--- config.mk ---
export PLATFORM = asap7
export DESIGN_NAME = sram_weight_reader_flat
export DESIGN_NICKNAME = d
export VERILOG_FILES = /design/src/rtl/sram_weight_reader_if.sv /design/src/rtl/sram_weight_reader.sv /design/src/flat_wrapper.sv
export SDC_FILE = /design/constraint.sdc
export NUM_CORES = 1
export LEC_CHECK = 0
export BUFFER_PORTS_ARGS = -buffer_cell BUFx2_ASAP7_75t_R
export CORE_AREA = 1 1 20.4 25.5
export CORNER = BC
export CTS_CLUSTER_DIAMETER = 10
export DETAILED_ROUTE_END_ITERATION = 7
export DIE_AREA = 0 0 21.4 26.5
export PLACE_DENSITY = 0.89
export REMOVE_ABC_BUFFERS = 1
export SLEW_MARGIN = 20
export SYNTH_ARGS = -nofsm -noshare
export SYNTH_HDL_FRONTEND = slang
export SYNTH_SLANG_ARGS = --single-unit
--- constraint.sdc ---
# times in ps, capacitances in fF
create_clock -name clk -period 190 [get_ports clk]
set_clock_uncertainty 5 [all_clocks]
set_input_delay 9.5 -clock clk [delete_from_list [all_inputs] [get_ports clk]]
set_output_delay 9.5 -clock clk [all_outputs]
set_load 0.5 [all_outputs]
--- src/rtl/sram_weight_reader_if.sv ---
// Output beat stream of the SRAM weight reader: one 64-bit beat per transfer.
// A beat moves on any clock edge where out_valid and out_ready are both high.
interface sram_weight_reader_if;
    logic        out_valid;
    logic        out_ready;
    logic [63:0] out_data;
    logic [1:0]  out_keep;
    logic        out_last;

    modport master (output out_valid, out_data, out_keep, out_last, input out_ready);
    modport slave  (input out_valid, out_data, out_keep, out_last, output out_ready);
endinterface

--- src/rtl/sram_weight_reader.sv ---
// Bursts 32-bit weight words out of a dual-port SRAM two at a time into a small
// output FIFO, issuing reads only when buffer space is guaranteed for the return.
module sram_weight_reader #(
    parameter int FIFO_DEPTH = 4
) (
    input  logic        clk,
    input  logic        rst_n,
    input  logic        start,
    input  logic [15:0] base_addr,
    input  logic [14:0] length,
    output logic        busy,
    output logic        done,
    output logic        sram_cen,
    output logic [3:0]  sram_wea0,
    output logic [3:0]  sram_wea1,
    output logic [15:0] sram_addr0,
    output logic [15:0] sram_addr1,
    output logic [31:0] sram_wdata0,
    output logic [31:0] sram_wdata1,
    input  logic [31:0] sram_rdata0,
    input  logic [31:0] sram_rdata1,
    sram_weight_reader_if.master stream
);
    localparam int PTR_W = $clog2(FIFO_DEPTH);
    localparam int CNT_W = PTR_W + 1;
    localparam logic [CNT_W:0] DEPTH_C = (CNT_W + 1)'(FIFO_DEPTH);

    typedef enum logic [1:0] {IDLE, RUN, DRAIN} state_t;

    state_t state, state_next;

    logic [13:0] next_addr;
    logic [13:0] beats_rem;
    logic        odd_tail;
    logic        issue, load, done_next;

    logic        vld_p0, last_p0;
    logic [1:0]  keep_p0;
    logic        vld_p1, last_p1;
    logic [1:0]  keep_p1;

    logic [66:0]      fifo_mem [FIFO_DEPTH];
    logic [PTR_W-1:0] wr_ptr, rd_ptr;
    logic [CNT_W-1:0] fifo_count;
    logic [CNT_W:0]   credit_used;
    logic [66:0]      head;
    logic             push, pop;
    logic             unused_base_hi;

    assign unused_base_hi = ^base_addr[15:14];

    assign busy        = (state != IDLE);
    assign sram_wea0   = 4'b0000;
    assign sram_wea1   = 4'b0000;
    assign sram_wdata0 = 32'h0;
    assign sram_wdata1 = 32'h0;

    // Space already promised: buffered beats plus reads still in the SRAM pipe.
    assign credit_used = {1'b0, fifo_count}
                       + {{CNT_W{1'b0}}, vld_p0}
                       + {{CNT_W{1'b0}}, vld_p1};

    assign head             = fifo_mem[rd_ptr];
    assign stream.out_valid = (fifo_count != '0);
    assign stream.out_data  = stream.out_valid ? head[63:0]  : 64'h0;
    assign stream.out_keep  = stream.out_valid ? head[65:64] : 2'b00;
    assign stream.out_last  = stream.out_valid ? head[66]    : 1'b0;
    assign pop              = stream.out_valid & stream.out_ready;
    assign push             = vld_p1;

    always_comb begin
        state_next = state;
        issue      = 1'b0;
        load       = 1'b0;
        done_next  = 1'b0;
        unique case (state)
            IDLE: begin
                if (start) begin
                    if (length == 15'd0) begin
                        done_next = 1'b1;
                    end else begin
                        load       = 1'b1;
                        state_next = RUN;
                    end
                end
            end
            RUN: begin
                if (credit_used < DEPTH_C) begin
                    issue = 1'b1;
                    if (beats_rem == 14'd1) state_next = DRAIN;
                end
            end
            DRAIN: begin
                if (pop && head[66]) begin
                    state_next = IDLE;
                    done_next  = 1'b1;
                end
            end
            default: state_next = IDLE;
        endcase
    end

    always_ff @(posedge clk) begin
        if (!rst_n) state <= IDLE;
        else        state <= state_next;
    end

    always_ff @(posedge clk) begin
        if (!rst_n) begin
            done       <= 1'b0;
            sram_cen   <= 1'b1;
            sram_addr0 <= 16'h0;
            sram_addr1 <= 16'h0;
            next_addr  <= 14'h0;
            beats_rem  <= 14'h0;
            odd_tail   <= 1'b0;
            vld_p0     <= 1'b0;
            last_p0    <= 1'b0;
            keep_p0    <= 2'b00;
            vld_p1     <= 1'b0;
            last_p1    <= 1'b0;
            keep_p1    <= 2'b00;
            wr_ptr     <= '0;
            rd_ptr     <= '0;
            fifo_count <= '0;
        end else begin
            done     <= done_next;
            sram_cen <= ~issue;
            if (load) begin
                next_addr <= base_addr[13:0];
                beats_rem <= length[14:1] + {13'h0, length[0]};
                odd_tail  <= length[0];
            end
            // p0: issue cycle, addresses presented to the SRAM
            vld_p0 <= issue;
            if (issue) begin
                sram_addr0 <= {2'b00, next_addr};
                sram_addr1 <= {2'b00, next_addr + 14'd1};
                next_addr  <= next_addr + 14'd2;
                beats_rem  <= beats_rem - 14'd1;
                last_p0    <= (beats_rem == 14'd1);
                keep_p0    <= ((beats_rem == 14'd1) && odd_tail) ? 2'b01 : 2'b11;
            end
            // p1: SRAM returns data, captured into the FIFO at the end of this cycle
            vld_p1  <= vld_p0;
            last_p1 <= last_p0;
            keep_p1 <= keep_p0;
            if (push) wr_ptr <= wr_ptr + PTR_W'(1);
            if (pop)  rd_ptr <= rd_ptr + PTR_W'(1);
            case ({push, pop})
                2'b10:   fifo_count <= fifo_count + CNT_W'(1);
                2'b01:   fifo_count <= fifo_count - CNT_W'(1);
                default: fifo_count <= fifo_count;
            endcase
        end
    end

    always_ff @(posedge clk) begin
        if (push) begin
            fifo_mem[wr_ptr] <= {last_p1, keep_p1,
                                 keep_p1[1] ? sram_rdata1 : 32'h0, sram_rdata0};
        end
    end
endmodule

--- src/flat_wrapper.sv ---
// flat-port wrapper written by rule: the top's interface ports become plain ports
module sram_weight_reader_flat 
#(
    parameter int FIFO_DEPTH = 4
)
  (clk, rst_n, start, base_addr, length, busy, done, sram_cen, sram_wea0, sram_wea1, sram_addr0, sram_addr1, sram_wdata0, sram_wdata1, sram_rdata0, sram_rdata1, stream_out_valid, stream_out_data, stream_out_keep, stream_out_last, stream_out_ready);
  sram_weight_reader_if stream_i ();
  input  logic clk;
  input  logic rst_n;
  input  logic start;
  input  logic [15:0] base_addr;
  input  logic [14:0] length;
  output logic busy;
  output logic done;
  output logic sram_cen;
  output logic [3:0] sram_wea0;
  output logic [3:0] sram_wea1;
  output logic [15:0] sram_addr0;
  output logic [15:0] sram_addr1;
  output logic [31:0] sram_wdata0;
  output logic [31:0] sram_wdata1;
  input  logic [31:0] sram_rdata0;
  input  logic [31:0] sram_rdata1;
  output wire logic [$bits(stream_i.out_valid)-1:0] stream_out_valid;
  output wire logic [$bits(stream_i.out_data)-1:0] stream_out_data;
  output wire logic [$bits(stream_i.out_keep)-1:0] stream_out_keep;
  output wire logic [$bits(stream_i.out_last)-1:0] stream_out_last;
  input wire logic [$bits(stream_i.out_ready)-1:0] stream_out_ready;
  assign stream_out_valid = stream_i.out_valid;
  assign stream_out_data = stream_i.out_data;
  assign stream_out_keep = stream_i.out_keep;
  assign stream_out_last = stream_i.out_last;
  assign stream_i.out_ready = stream_out_ready;
  sram_weight_reader #(.FIFO_DEPTH(FIFO_DEPTH)) u_core (.clk(clk), .rst_n(rst_n), .start(start), .base_addr(base_addr), .length(length), .busy(busy), .done(done), .sram_cen(sram_cen), .sram_wea0(sram_wea0), .sram_wea1(sram_wea1), .sram_addr0(sram_addr0), .sram_addr1(sram_addr1), .sram_wdata0(sram_wdata0), .sram_wdata1(sram_wdata1), .sram_rdata0(sram_rdata0), .sram_rdata1(sram_rdata1), .stream(stream_i));
endmodule
### Yosys cells after proc, flatten, opt, wreduce, memory -nomap -nowiden

Memories as Yosys holds them, arrays and structs flattened. A register that Yosys moved wholly into a read port is not among the register bits.
Cells that the tools add are included.

* bits in registers: 76
* bits of input ports: 99
* memories: 1
* bits in writable memories: 268
* output and inout port bits: 175

* equal/unequal tests: 10
* bitwise gates (word level): 2
* multiplexer cells: 29
* reduce and logical (&&, ||, !) cells: 9
* order comparisons: 1
* add/sub/neg operators: 10

Memory list
* u_core.fifo_mem: words 4, width 67, read ports 1, clocked after memory_dff 1, write ports 1, line sram_weight_reader.sv:42 `logic [66:0] fifo_mem [FIFO_DEPTH];`

Operators with widths (count)
* 64-bit 2-to-1 mux: 1
* 14-bit 2-to-1 mux: 4
* 32-bit 2-to-1 mux: 1
* 2-bit 2-to-1 mux: 9
* 15-bit zero test: 1
* 14-bit by 1-bit adder with 14-bit output: 1
* 14-bit by 1-bit adder with 14-bit output (second input constant): 1
* 14-bit by 2-bit adder with 14-bit output (second input constant): 1
* 14-bit by 1-bit equality test with 1-bit output (second input constant): 1
* 14-bit by 1-bit subtractor with 14-bit output (second input constant): 1
* 1-bit 2-to-1 mux: 11
* 2-bit by 1-bit inequality test with 1-bit output (second input constant): 3
* 2-bit case mux with 3 select lines: 1
* 3-bit case mux with 2 select lines: 1
* 2-bit nonzero test: 3
* 5-bit AND reduction: 1
* 2-bit by 1-bit adder with 2-bit output (second input constant): 2
* 3-bit by 1-bit adder with 4-bit output: 1
* 4-bit by 1-bit adder with 4-bit output: 1
* 2-bit by 1-bit equality test with 1-bit output (second input constant): 2
* 2-bit equality test (second input constant): 2
* 4-bit by 3-bit less-than comparator with 1-bit output (second input constant): 1
* 2-bit inequality test (second input constant): 2
* 3-bit by 1-bit adder with 3-bit output (second input constant): 1
* 7 further kinds: 8

### Depth between registers and ports, before layout

Gate-level depths: netlist of run 1.

* depth in word-level cells: 6
* mapped depth: 8

### Worst setup path before layout of run 1

OpenSTA, ideal clock, no wires.

* path type: flip-flop to flip-flop
* start point: register u_core.state[1]
* end point: register u_core.beats_rem[12]
* arrival time: 192.1 ps
* stages on the path, launching flop included: 9
* period minus slack after synthesis: 212.3 ps
* required time: 169.8 ps
* setup time: 15.2 ps
* path slack: -22.3 ps
* path through: DFFHQNx1 BUFx2 INVx1 OR5x1 BUFx2 BUFx3 AO21x1 OAI22x1 OA211x2

* cells in the longest elaborated chain, start to end: 3
* elaborated cells between the ends (all ways): 6
* those cells by class: eq/ne (1); mux (3); reduce/logical (2)

RTL lines
* start: declaration: line sram_weight_reader.sv:30 `state_t state, state_next;`
* start signal: assignment: line sram_weight_reader.sv:105 `else state <= state_next;`
* 2-bit by 1-bit equality test with 1-bit output or 2-bit zero test (tied branches): line sram_weight_reader.sv:76 `unique case (state)`
* 1-bit 2-to-1 mux: line sram_weight_reader.sv:76
* 14-bit 2-to-1 mux or 2-bit nonzero test (tied branches)
* end signal: assignment: line sram_weight_reader.sv:131 `beats_rem <= length[14:1] + {13'h0, length[0]};`
* end signal: assignment: line sram_weight_reader.sv:140 `beats_rem <= beats_rem - 14'd1;`
* end: declaration: line sram_weight_reader.sv:33 `logic [13:0] beats_rem;`

Several ways; a longest one is shown, not always the timed one.
A chain may end at the register's enable or synchronous reset.

==> qor.csv, run 1 <==
metric,value,unit
ys.flop_type,DFFHQNx1,
n_antenna_cell,0,
h-tree-depth,1,
tightest_slew,80.90,ps
fp-row-count,90,
cp_cell_sequence,INVx2 -> BUFx12f -> OA211x2 -> OA21x2 -> BUFx2,
yosys.area.top_type,DFFHQNx1,
cap_violations,0,
top_layer,M7,
rsz0062_at_grt,yes,
postRouteAntennaNets,0,
synth_cells,2023,
wl_m2,1981,um
reg2reg_to,u_core.beats_rem[4],
wl_m4,858,um
netSwitchingFraction,0.2587,
internal_power,4.979,mW
grt_pass1_vias,19380,
min_to,u_core.fifo_mem[0][56],
core_area,469.8,um^2
timing.fmax,3.854,GHz
vias,20670,
drc_errors,0,
min_path_cells,6,
drive_above_1_share,0.4670,
seqPwrFrac,0.484,
yosysMostFrequentCell,DFFHQNx1,
area_growth,27.52,%
setup_viol,237,
clk_pin_slew_worst_paths,19,ps
die_h,26.50,um
worstSetupPathType,reg2out,
hold_class,in2reg,
startpoint_type,flop,
pwr-share-comb,0.218,
drtIter0Drc,501,
status,finished with violations,
synth_warnings,1,
dpl.hpwl,3575,um
crit_slowest_cell,DFFHQNx1,
grt_start_max_net_pins,45,
die_area,567.1,um^2
violations,setup timing,
cts_root_buffer,BUFx8,
ff2ff_path_depth,8,
fillers,1722,
finalCritPeriodShare,1.366,
vias_per_cell,7.298,
grt.total_usage,0.1281,
io_buffers,195,
hold_violations,0,
first_pass_iters,4,
overflow,0,
synth-seq-cells,346,
ys_seq_area_frac,0.4090,
synth_area,246.7,um^2
clockBufferDepth,3,
finalWorstSetupSlack,-69.50,ps
avgSynthCellArea,0.1219,um^2
synth_top_area_frac,0.4090,
placed_cells,2385,
clk_latency,70,ps
cp_top_family,compound AO/OA/AOI/OAI gates,
pwr-share-clk,0.298,
path_buf_inv,3,
die_w,21.40,um
p_sw,1.738,mW
worstReg2RegStart,u_core.fifo_count[0],
crit_arrival,245,ps
stdcell_count,2833,
ys_top_cells_by_area,"DFFHQNx1 (41%), AO21x1 (9.9%), OA211x2 (7.9%)",
grt_pass1_wl,9654,um
vdd_drop_max,9.345,mV
cp_max_fo,42,
ios,274,
synth_commonest_cells,"DFFHQNx1 (346), AO21x1 (280), BUFx2 (217)",
power_density,21360,mW/mm^2
wl_m3,3647,um
r2r_setup_slack,-24,ps
hold_ws,1.970,ps
cp_data_required_time,176,ps
initial_core_util,0.5251,
setup_tns,-5042,ps
p_leak,229.3,nW
place_area,268.3,um^2
drv_slew,0,
maxSlewHeadroom,0.7472,
final_area,314.6,um^2
wl_per_cell,2.359,um
layout.nets,2743,
async_flop_share,0,
place_congestion,0.5645,
endpoint_kind,output pin,
yosysUniqueCellTypes,36,
cts_buffers,18,
max_stage_delay,48,ps
wirelength,6683,um
cts.sinks,346,
hp-start,sram_rdata1[24],
fin_crit,259.5,ps
finish.utilization,0.6696,
tritoncts,done,
[metrics by stage]
stage,power (mW),worst slack (ps)
after floorplan,4.248,-590.0
after global placement,4.486,-18.23
after detailed placement,4.506,-22.38
after CTS,6.636,-57.35
after global routing,6.830,-72.17
final,6.718,-69.50
[tightest hold or removal path, delay by kind of cell]
family                 cells  cell delay [ps]
AOI/OAI and AO/OA          1               15
and+or+nand+nor            1               13
buffers and inverters      4               50
[flip-flops by register name, summed over array words and instances, names as in the netlist, named ones only]
signal,count
u_core.fifo_mem,268
u_core.beats_rem,14
u_core.next_addr,14
u_core.sram_addr0,14
u_core.sram_addr1,14
u_core.fifo_count,3
u_core.keep_p0,2
u_core.keep_p1,2
u_core.rd_ptr,2
u_core.state,2
u_core.wr_ptr,2
u_core.done,1
u_core.last_p0,1
u_core.last_p1,1
u_core.odd_tail,1
u_core.push,1
u_core.sram_cen,1
u_core.vld_p0,1
[how the worst max path moves through the flow]
| stage | start | to | slack, ps | depth (start not counted) |
|---|---|---|---|---|
| finish | flop | stream_out_keep[1] | -69 | 5 |
| global route | flop | stream_out_keep[1] | -72 | 5 |
| CTS | flop | stream_out_data[55] | -57 | 6 |
| detailed placement | u_core.fifo_count[0] | u_core.next_addr[6] | -22 | 6 |
| global placement | u_core.fifo_count[0] | u_core.sram_addr0[13] | -18 | 6 |
| floorplan | flop | u_core.state[1] | -590 | 4 |
[layout by cell type, fill, tap and decap left out, drive strengths merged]
cell | synthesis | layout
BUF | 230 | 778
DFFHQN | 346 | 346
AO21 | 280 | 280
INV | 211 | 214
NOR2 | 205 | 205
NAND2 | 185 | 185
OA211 | 168 | 168
AND2 | 130 | 130
OA21 | 99 | 99
TIELO | 1 | 76
AND3 | 31 | 35
AO32 | 22 | 22
XNOR2 | 18 | 18
AND4 | 17 | 17
OR3 | 16 | 16
OAI21 | 10 | 10
XOR2 | 9 | 9
OR4 | 8 | 8
OR2 | 6 | 6
AO22 | 6 | 6
AO221 | 5 | 5
OR5 | 3 | 3
AOI21 | 3 | 3
NAND3 | 3 | 3
NOR3 | 2 | 2
AOI211 | 2 | 2
AND5 | 2 | 2
MAJ | 1 | 1
OA22 | 1 | 1
OAI22 | 1 | 1
AO33 | 1 | 1
AOI221 | 1 | 1
[cell type report]
class	instances	area [um^2]	share of cell area
timing repair inverter	1	0.1021	0.0003245
clock buffer	27	7.057	0.02243
clock inverter	2	0.1895	0.0006026
inverter	211	9.331	0.02966
timing repair buffer	751	66.98	0.2129
sequential	346	101.0	0.3209
tap	180	5.249	0.01669
multi-input combinational	1239	121.4	0.3859
tie	76	3.324	0.01057
[metal layers]
metal | up-vias | track usage
M1 | 7760 | -
M2 | 10910 | 0.2578
M3 | 1795 | 0.3028
M4 | 205 | 0.02791
M5 | 2 | 0.02423
M6 | 2 | 0
M7 | - | 0
[timing repair]
action	CTS	global route
setup buffers	15	21
pin swaps	14	21
hold endpoints to repair	331	1
resized for setup	88	80
setup endpoints to repair	138	183
hold buffers	363	1
gates cloned	13	14
[power by group through the flow]
stage	registers (mW)	logic [mW]	clock network, mW
2_1_floorplan	3.35	0.899	0
3_3_place_gp	3.33	1.16	0
3_5_place_dp	3.33	1.17	0
4_1_cts	3.25	1.40	1.99
5_1_grt	3.26	1.51	2.06
6_report	3.25	1.47	2.00
[kinds of logic (layout without fill, tap and decap cells)]
family / after synthesis / in the layout / share of synthesized area
flops: 346 / 346 / 0.4090
compound gates: 599 / 599 / 0.2464
simple gates: 608 / 612 / 0.2194
fa+ha+maj: 1 / 1 / 0.0005319
buf+inv: 441 / 992 / 0.1069
other cells: 1 / 76 / 0.0001773
xor+xnor: 27 / 27 / 0.01761
Note: power is estimated with default switching activity, not from simulation.
==> run 2, diff against run 1 <==
Settings changed: ABC_AREA from default to 1, CORE_AREA 1 1 20.4 25.5 to 1 1 20.4 25.4, DIE_AREA 0 0 21.4 26.5 to 0 0 21.4 26.4.
==> qor.csv, run 2 <==
metric,value,unit
wl_m3,3736,um
synth_cells,2033,
yosysMostFrequentCell,AO21x1,
synth_commonest_cells,"AO21x1 (548), DFFHQNx1 (346), INVx1 (220)",
layout.nets,2787,
die_area,565.0,um^2
finalCritPeriodShare,1.351,
ys_seq_area_frac,0.4111,
finalWorstSetupSlack,-66.72,ps
io_buffers,195,
initial_core_util,0.5224,
ios,274,
wl_m4,951,um
status,finished with violations,
clockBufferDepth,3,
vias_per_cell,7.374,
setup_viol,96,
synth_warnings,1,
n_antenna_cell,0,
cts_buffers,19,
cts.sinks,346,
cp_data_required_time,176,ps
reg2reg_to,u_core.beats_rem[12],
worstReg2RegStart,u_core.fifo_count[0],
timing.fmax,3.895,GHz
clk_pin_slew_worst_paths,15,ps
finalPower,9.377,mW
postRouteAntennaNets,0,
die_w,21.40,um
endpoint,stream_out_data[63],
first_pass_iters,4,
placed_cells,2377,
clk_latency,70,ps
tritoncts,done,
hold_class,in2reg,
die_h,26.40,um
area_growth,29.34,%
grt_pass1_vias,19940,
hold_ws,2.089,ps
grt_start_max_net_pins,41,
grt_pass1_wl,10160,um
violations,setup timing,
p_leak,214.6,nW
ff2ff_path_depth,10,
grt.total_usage,0.1361,
multiInputGateArea,119.8,um^2
drive_above_1_share,0.3390,
finish.utilization,0.6757,
drv_slew,0,
tightest_slew,108.8,ps
cp_top_family,buffers and inverters,
crit_arrival,242,ps
ys_top_cells_by_area,"DFFHQNx1 (41%), AO21x1 (20%), NOR2x1 (6.9%)",
drc_errors,0,
core_area,469.8,um^2
h-tree-depth,1,
cp_cell_sequence,BUFx3 -> AND3x4 -> BUFx24 -> AOI21x1 -> BUFx3,
endpoint_kind,output pin,
r2r_setup_slack,-18,ps
max_stage_delay,39,ps
yosysUniqueCellTypes,33,
regArea,100.9,um^2
fp-row-count,90,
overflow,0,
path_depth,5,
yosys.area.top_type,DFFHQNx1,
ys.flop_type,DFFHQNx1,
wirelength,6969,um
vdd_drop_max,11.09,mV
place_congestion,0.5633,
cap_violations,0,
synth_area,245.4,um^2
maxSlewHeadroom,0.6601,
path_buf_inv,3,
cp_max_fo,29,
crit_slowest_cell,DFFHQNx1,
critPathLaunch,u_core.fifo_count[1],
drtIter0Drc,425,
regMostFlops,u_core.fifo_mem,
wl_m2,2025,um
fin_crit,256.7,ps
final_cell_mix,"BUFx2 (561), AO21x1 (548), DFFHQNx1 (344)",
layout_commonest_cell,BUFx2,
largest_register_ffs,268,
fillers,1794,
rsz0062_at_grt,yes,
vias,21230,
cts_root_buffer,BUFx8,
power_density,29540,mW/mm^2
hold_violations,0,
stdcell_count,2879,
synth_top_area_frac,0.4111,
place_ws,-3.833,ps
avgSynthCellArea,0.1207,um^2
worstSetupPathType,reg2out,
synth-seq-cells,346,
wl_per_cell,2.421,um
dpl.hpwl,3684,um
startpoint_type,flop,
crit_top_cell,BUFx3,
async_flop_share,0,
-- run 2: changes by cell type in the layout (fill, tap and decap cells not counted), moves of 104 or more --
cell     previous run  this run
AO21x1            280       548
OA211x2           168         2
NAND2x1           181        60
AND3x1             26       141
AOI21x1             3       116
AND2x2            127        23
-- run 2: cell families (layout without fill, tap and decap cells) --
logic type / Yosys count / after routing / share of synthesized area
xor+xnor: 15 / 15 / 0.009802
simple gates: 472 / 473 / 0.1760
other cells: 1 / 76 / 0.0001782
buf+inv: 444 / 1034 / 0.1072
compound gates: 755 / 755 / 0.2957
flops: 346 / 346 / 0.4111
-- run 2: layer usage --
metal  up-vias  GRT usage  part of all wire
M7           -          0                 0
M6           0          0                 0
M5           2    0.02848             0.037
M4         266    0.03336              0.14
M3        2036     0.3144              0.54
M2       11070     0.2774              0.29
M1        7861          -                 -
-- run 2: layout make-up --
type,instances,area share
Clock buffer,28,0.02283
Inverter,225,0.03229
Multi-Input combinational cell,1243,0.3775
Tap cell,180,0.01654
Timing Repair inverter,3,0.0008268
Timing Repair Buffer,774,0.2189
Tie cell,76,0.01047
Clock inverter,4,0.002710
Sequential cell,346,0.3179
-- run 2: worst reg2reg max path: stages, from the launching register on --
cell and delay, ps:
DFFHQNx1 40, BUFx3 17, AOI21x1 9, AOI21x1 16, NAND2x2 15, INVx3 12, NOR2x2 24, INVx5 19
BUFx6f 19, OAI21x1 9, AOI21x1 12
-- run 2: how the worst min path moves through the flow --
stage	endpoint	depth (start not counted)	startpoint	slack, ps
floorplan	u_core.next_addr[10]	2	rst_n	3
CTS	u_core.fifo_mem[0][32]	6	sram_rdata1[0]	0.1
global placement	u_core.next_addr[4]	3	base_addr[4]	21
detailed placement	u_core.next_addr[2]	3	base_addr[2]	22
global route	u_core.fifo_mem[1][29]	6	sram_rdata0[29]	0.6
finish	u_core.fifo_mem[2][20]	6	sram_rdata0[20]	2
-- run 2: what timing repair did --
item                                    CTS  global route
gates cloned                             23            10
hold buffers                            398             7
endpoints found under the setup margin   73           125
resized for setup                       119            92
pin swaps                                13            64
setup buffers                            20            19
endpoints found under the hold margin   333            14
-- run 2: stage by stage --
| stage | TNS, ps | cell area [um^2] |
|---|---|---|
| finish | -3668 | 317.4 |
| detailed placement | -9.446 | 265.3 |
| floorplan | -96476 | 232.3 |
| global placement | -0.4584 | 265.3 |
| global route | -4411 | 317.4 |
| CTS | -3213 | 311.2 |
-- run 2: power by group --
group	internal, mW	total, mW	switching [mW]
clock network	1.09	2.09	1.01
registers	3.23	3.44	0.208
logic	1.99	3.84	1.85
total	6.31	9.38	3.06
==> run 3, diff against run 2 <==
Settings changed: CORE_AREA 1 1 20.4 25.4 to 1 1 19.5 24.3, DIE_AREA 0 0 21.4 26.4 to 0 0 20.5 25.3, PLACE_DENSITY 0.89 to 0.93, SKIP_LAST_GASP from default to 1.
Clock period 190 ps to 289 ps, I/O delays scaled along.
==> qor.csv, run 3 (synthesized netlist as in run 2, its figures left out) <==
metric,value,unit
area_growth,19.94,%
overflow,0,
hold_class,in2reg,
io_buffers,195,
fin_crit,283.6,ps
place_congestion,0.5681,
fp-row-count,86,
worstSetupPathType,reg2out,
wirelength,6010,um
layout.nets,2651,
rsz0062_at_grt,no,
ios,274,
vdd_drop_max,14.64,mV
grt_pass1_wl,9290,um
cap_violations,0,
crit_slowest_cell,DFFHQNx2,
cts_root_buffer,BUFx8,
tritoncts,done,
drc_errors,0,
placed_cells,2296,
stdcell_count,2736,
timing.fmax,3.527,GHz
regMostFlops,u_core.fifo_mem,
wl_per_cell,2.197,um
cp_max_fo,55,
die_area,518.7,um^2
clockBufferDepth,3,
tightest_slew,141.3,ps
largest_register_ffs,268,
place_ws,51.91,ps
drtIter0Drc,385,
setup_viol,0,
maxSlewHeadroom,0.5584,
finalWorstSetupSlack,5.442,ps
cts_buffers,18,
finalPower,5.651,mW
startpoint_type,flop,
layout_commonest_cell,BUFx2,
dpl.hpwl,3332,um
grt_start_max_net_pins,111,
status,"finished, final reports clean",
initial_core_util,0.5723,
max_stage_delay,63,ps
clk_latency,68,ps
cp_cell_sequence,BUFx3 -> BUFx8 -> AO21x1 -> NAND2x1 -> AND2x2 -> BUFx2,
vias_per_cell,7.281,
cts.sinks,346,
final_cell_mix,"BUFx2 (601), AO21x1 (548), DFFHQNx1 (344)",
crit_arrival,264,ps
n_antenna_cell,0,
die_h,25.30,um
p_leak,184.4,nW
endpoint_kind,output pin,
finalCritPeriodShare,0.9812,
finish.utilization,0.6864,
clk_pin_slew_worst_paths,19,ps
h-tree-depth,1,
die_w,20.50,um
hold_violations,0,
core_area,428.8,um^2
postRouteAntennaNets,0,
hold_ws,4.003,ps
grt_pass1_vias,19210,
grt.total_usage,0.1349,
power_density,19200,mW/mm^2
drv_slew,0,
cp_data_required_time,270,ps
vias,19920,
first_pass_iters,4,
drive_above_1_share,0.2972,
==> run 3: cell count changes in the layout (fill, tap and decap cells not counted), sizes merged <==
| cell | delta |
|---|---|
| AND2 | -1 |
| BUF | -133 |
| CKINVDC | -1 |
==> run 3: final cells by class <==
class / count / area [um^2]
Tap cell: 172 / 5.016
Inverter: 225 / 10.07
Fill cell: 1599 / 134.5
Tie cell: 76 / 3.324
Timing Repair Buffer: 642 / 48.80
Timing Repair inverter: 1 / 0.08748
Multi-Input combinational cell: 1242 / 118.2
Clock buffer: 27 / 7.086
Sequential cell: 346 / 100.9
Clock inverter: 5 / 0.8311
==> run 3: worst max-delay path: cells and delay by family, from the launching register on <==
family,cells,cell delay [ps]
buffers and inverters,3,64
DFF,1,63
and+or+nand+nor,2,34
AOI/OAI and AO/OA,1,25
==> run 3: report_power, final <==
group          total, mW  internal, mW  switching [mW]
Combinational       2.01         0.958            1.05
Clock               1.36         0.705           0.655
Sequential          2.28          2.13           0.155
Total               5.65          3.79            1.86
==> run 3: final timing paths <==
kind	slack, ps	end	cells after the start	startpoint
max	5	stream_out_last	6	flop
max reg2reg	35	u_core.next_addr[10]	10	u_core.push
min reg2reg	30	u_core.fifo_mem[1][64]	1	u_core.keep_p1[0]
min	4	u_core.fifo_mem[1][61]	6	sram_rdata1[29]
==> run 3: metrics by stage <==
stage / cell area [um^2] / TNS, ps
final: 294.4 / 0
after global routing: 294.4 / 0
after floorplan: 232.3 / -61087
after CTS: 293.6 / 0
after detailed placement: 256.3 / 0
after global placement: 256.3 / 0
==> run 3: repair_timing <==
item                                    in CTS  in global routing
setup buffers                                0                  2
endpoints found under the setup margin      50                 50
hold endpoints to repair                   299                  0
pin swaps                                    0                  1
cloned                                       0                  2
gates resized for setup                      1                  8
hold buffers                               404                  0
==> run 3: routing by layer <==
metal | routed length, um | vias to the layer above | track usage
M4 | 871 | 216 | 0.03788
M3 | 3173 | 1776 | 0.3098
M6 | 1 | 2 | 0.0001236
M2 | 1786 | 10330 | 0.2738
M1 | - | 7591 | -
M5 | 172 | 4 | 0.02631
M7 | 4 | - | 0.0009690
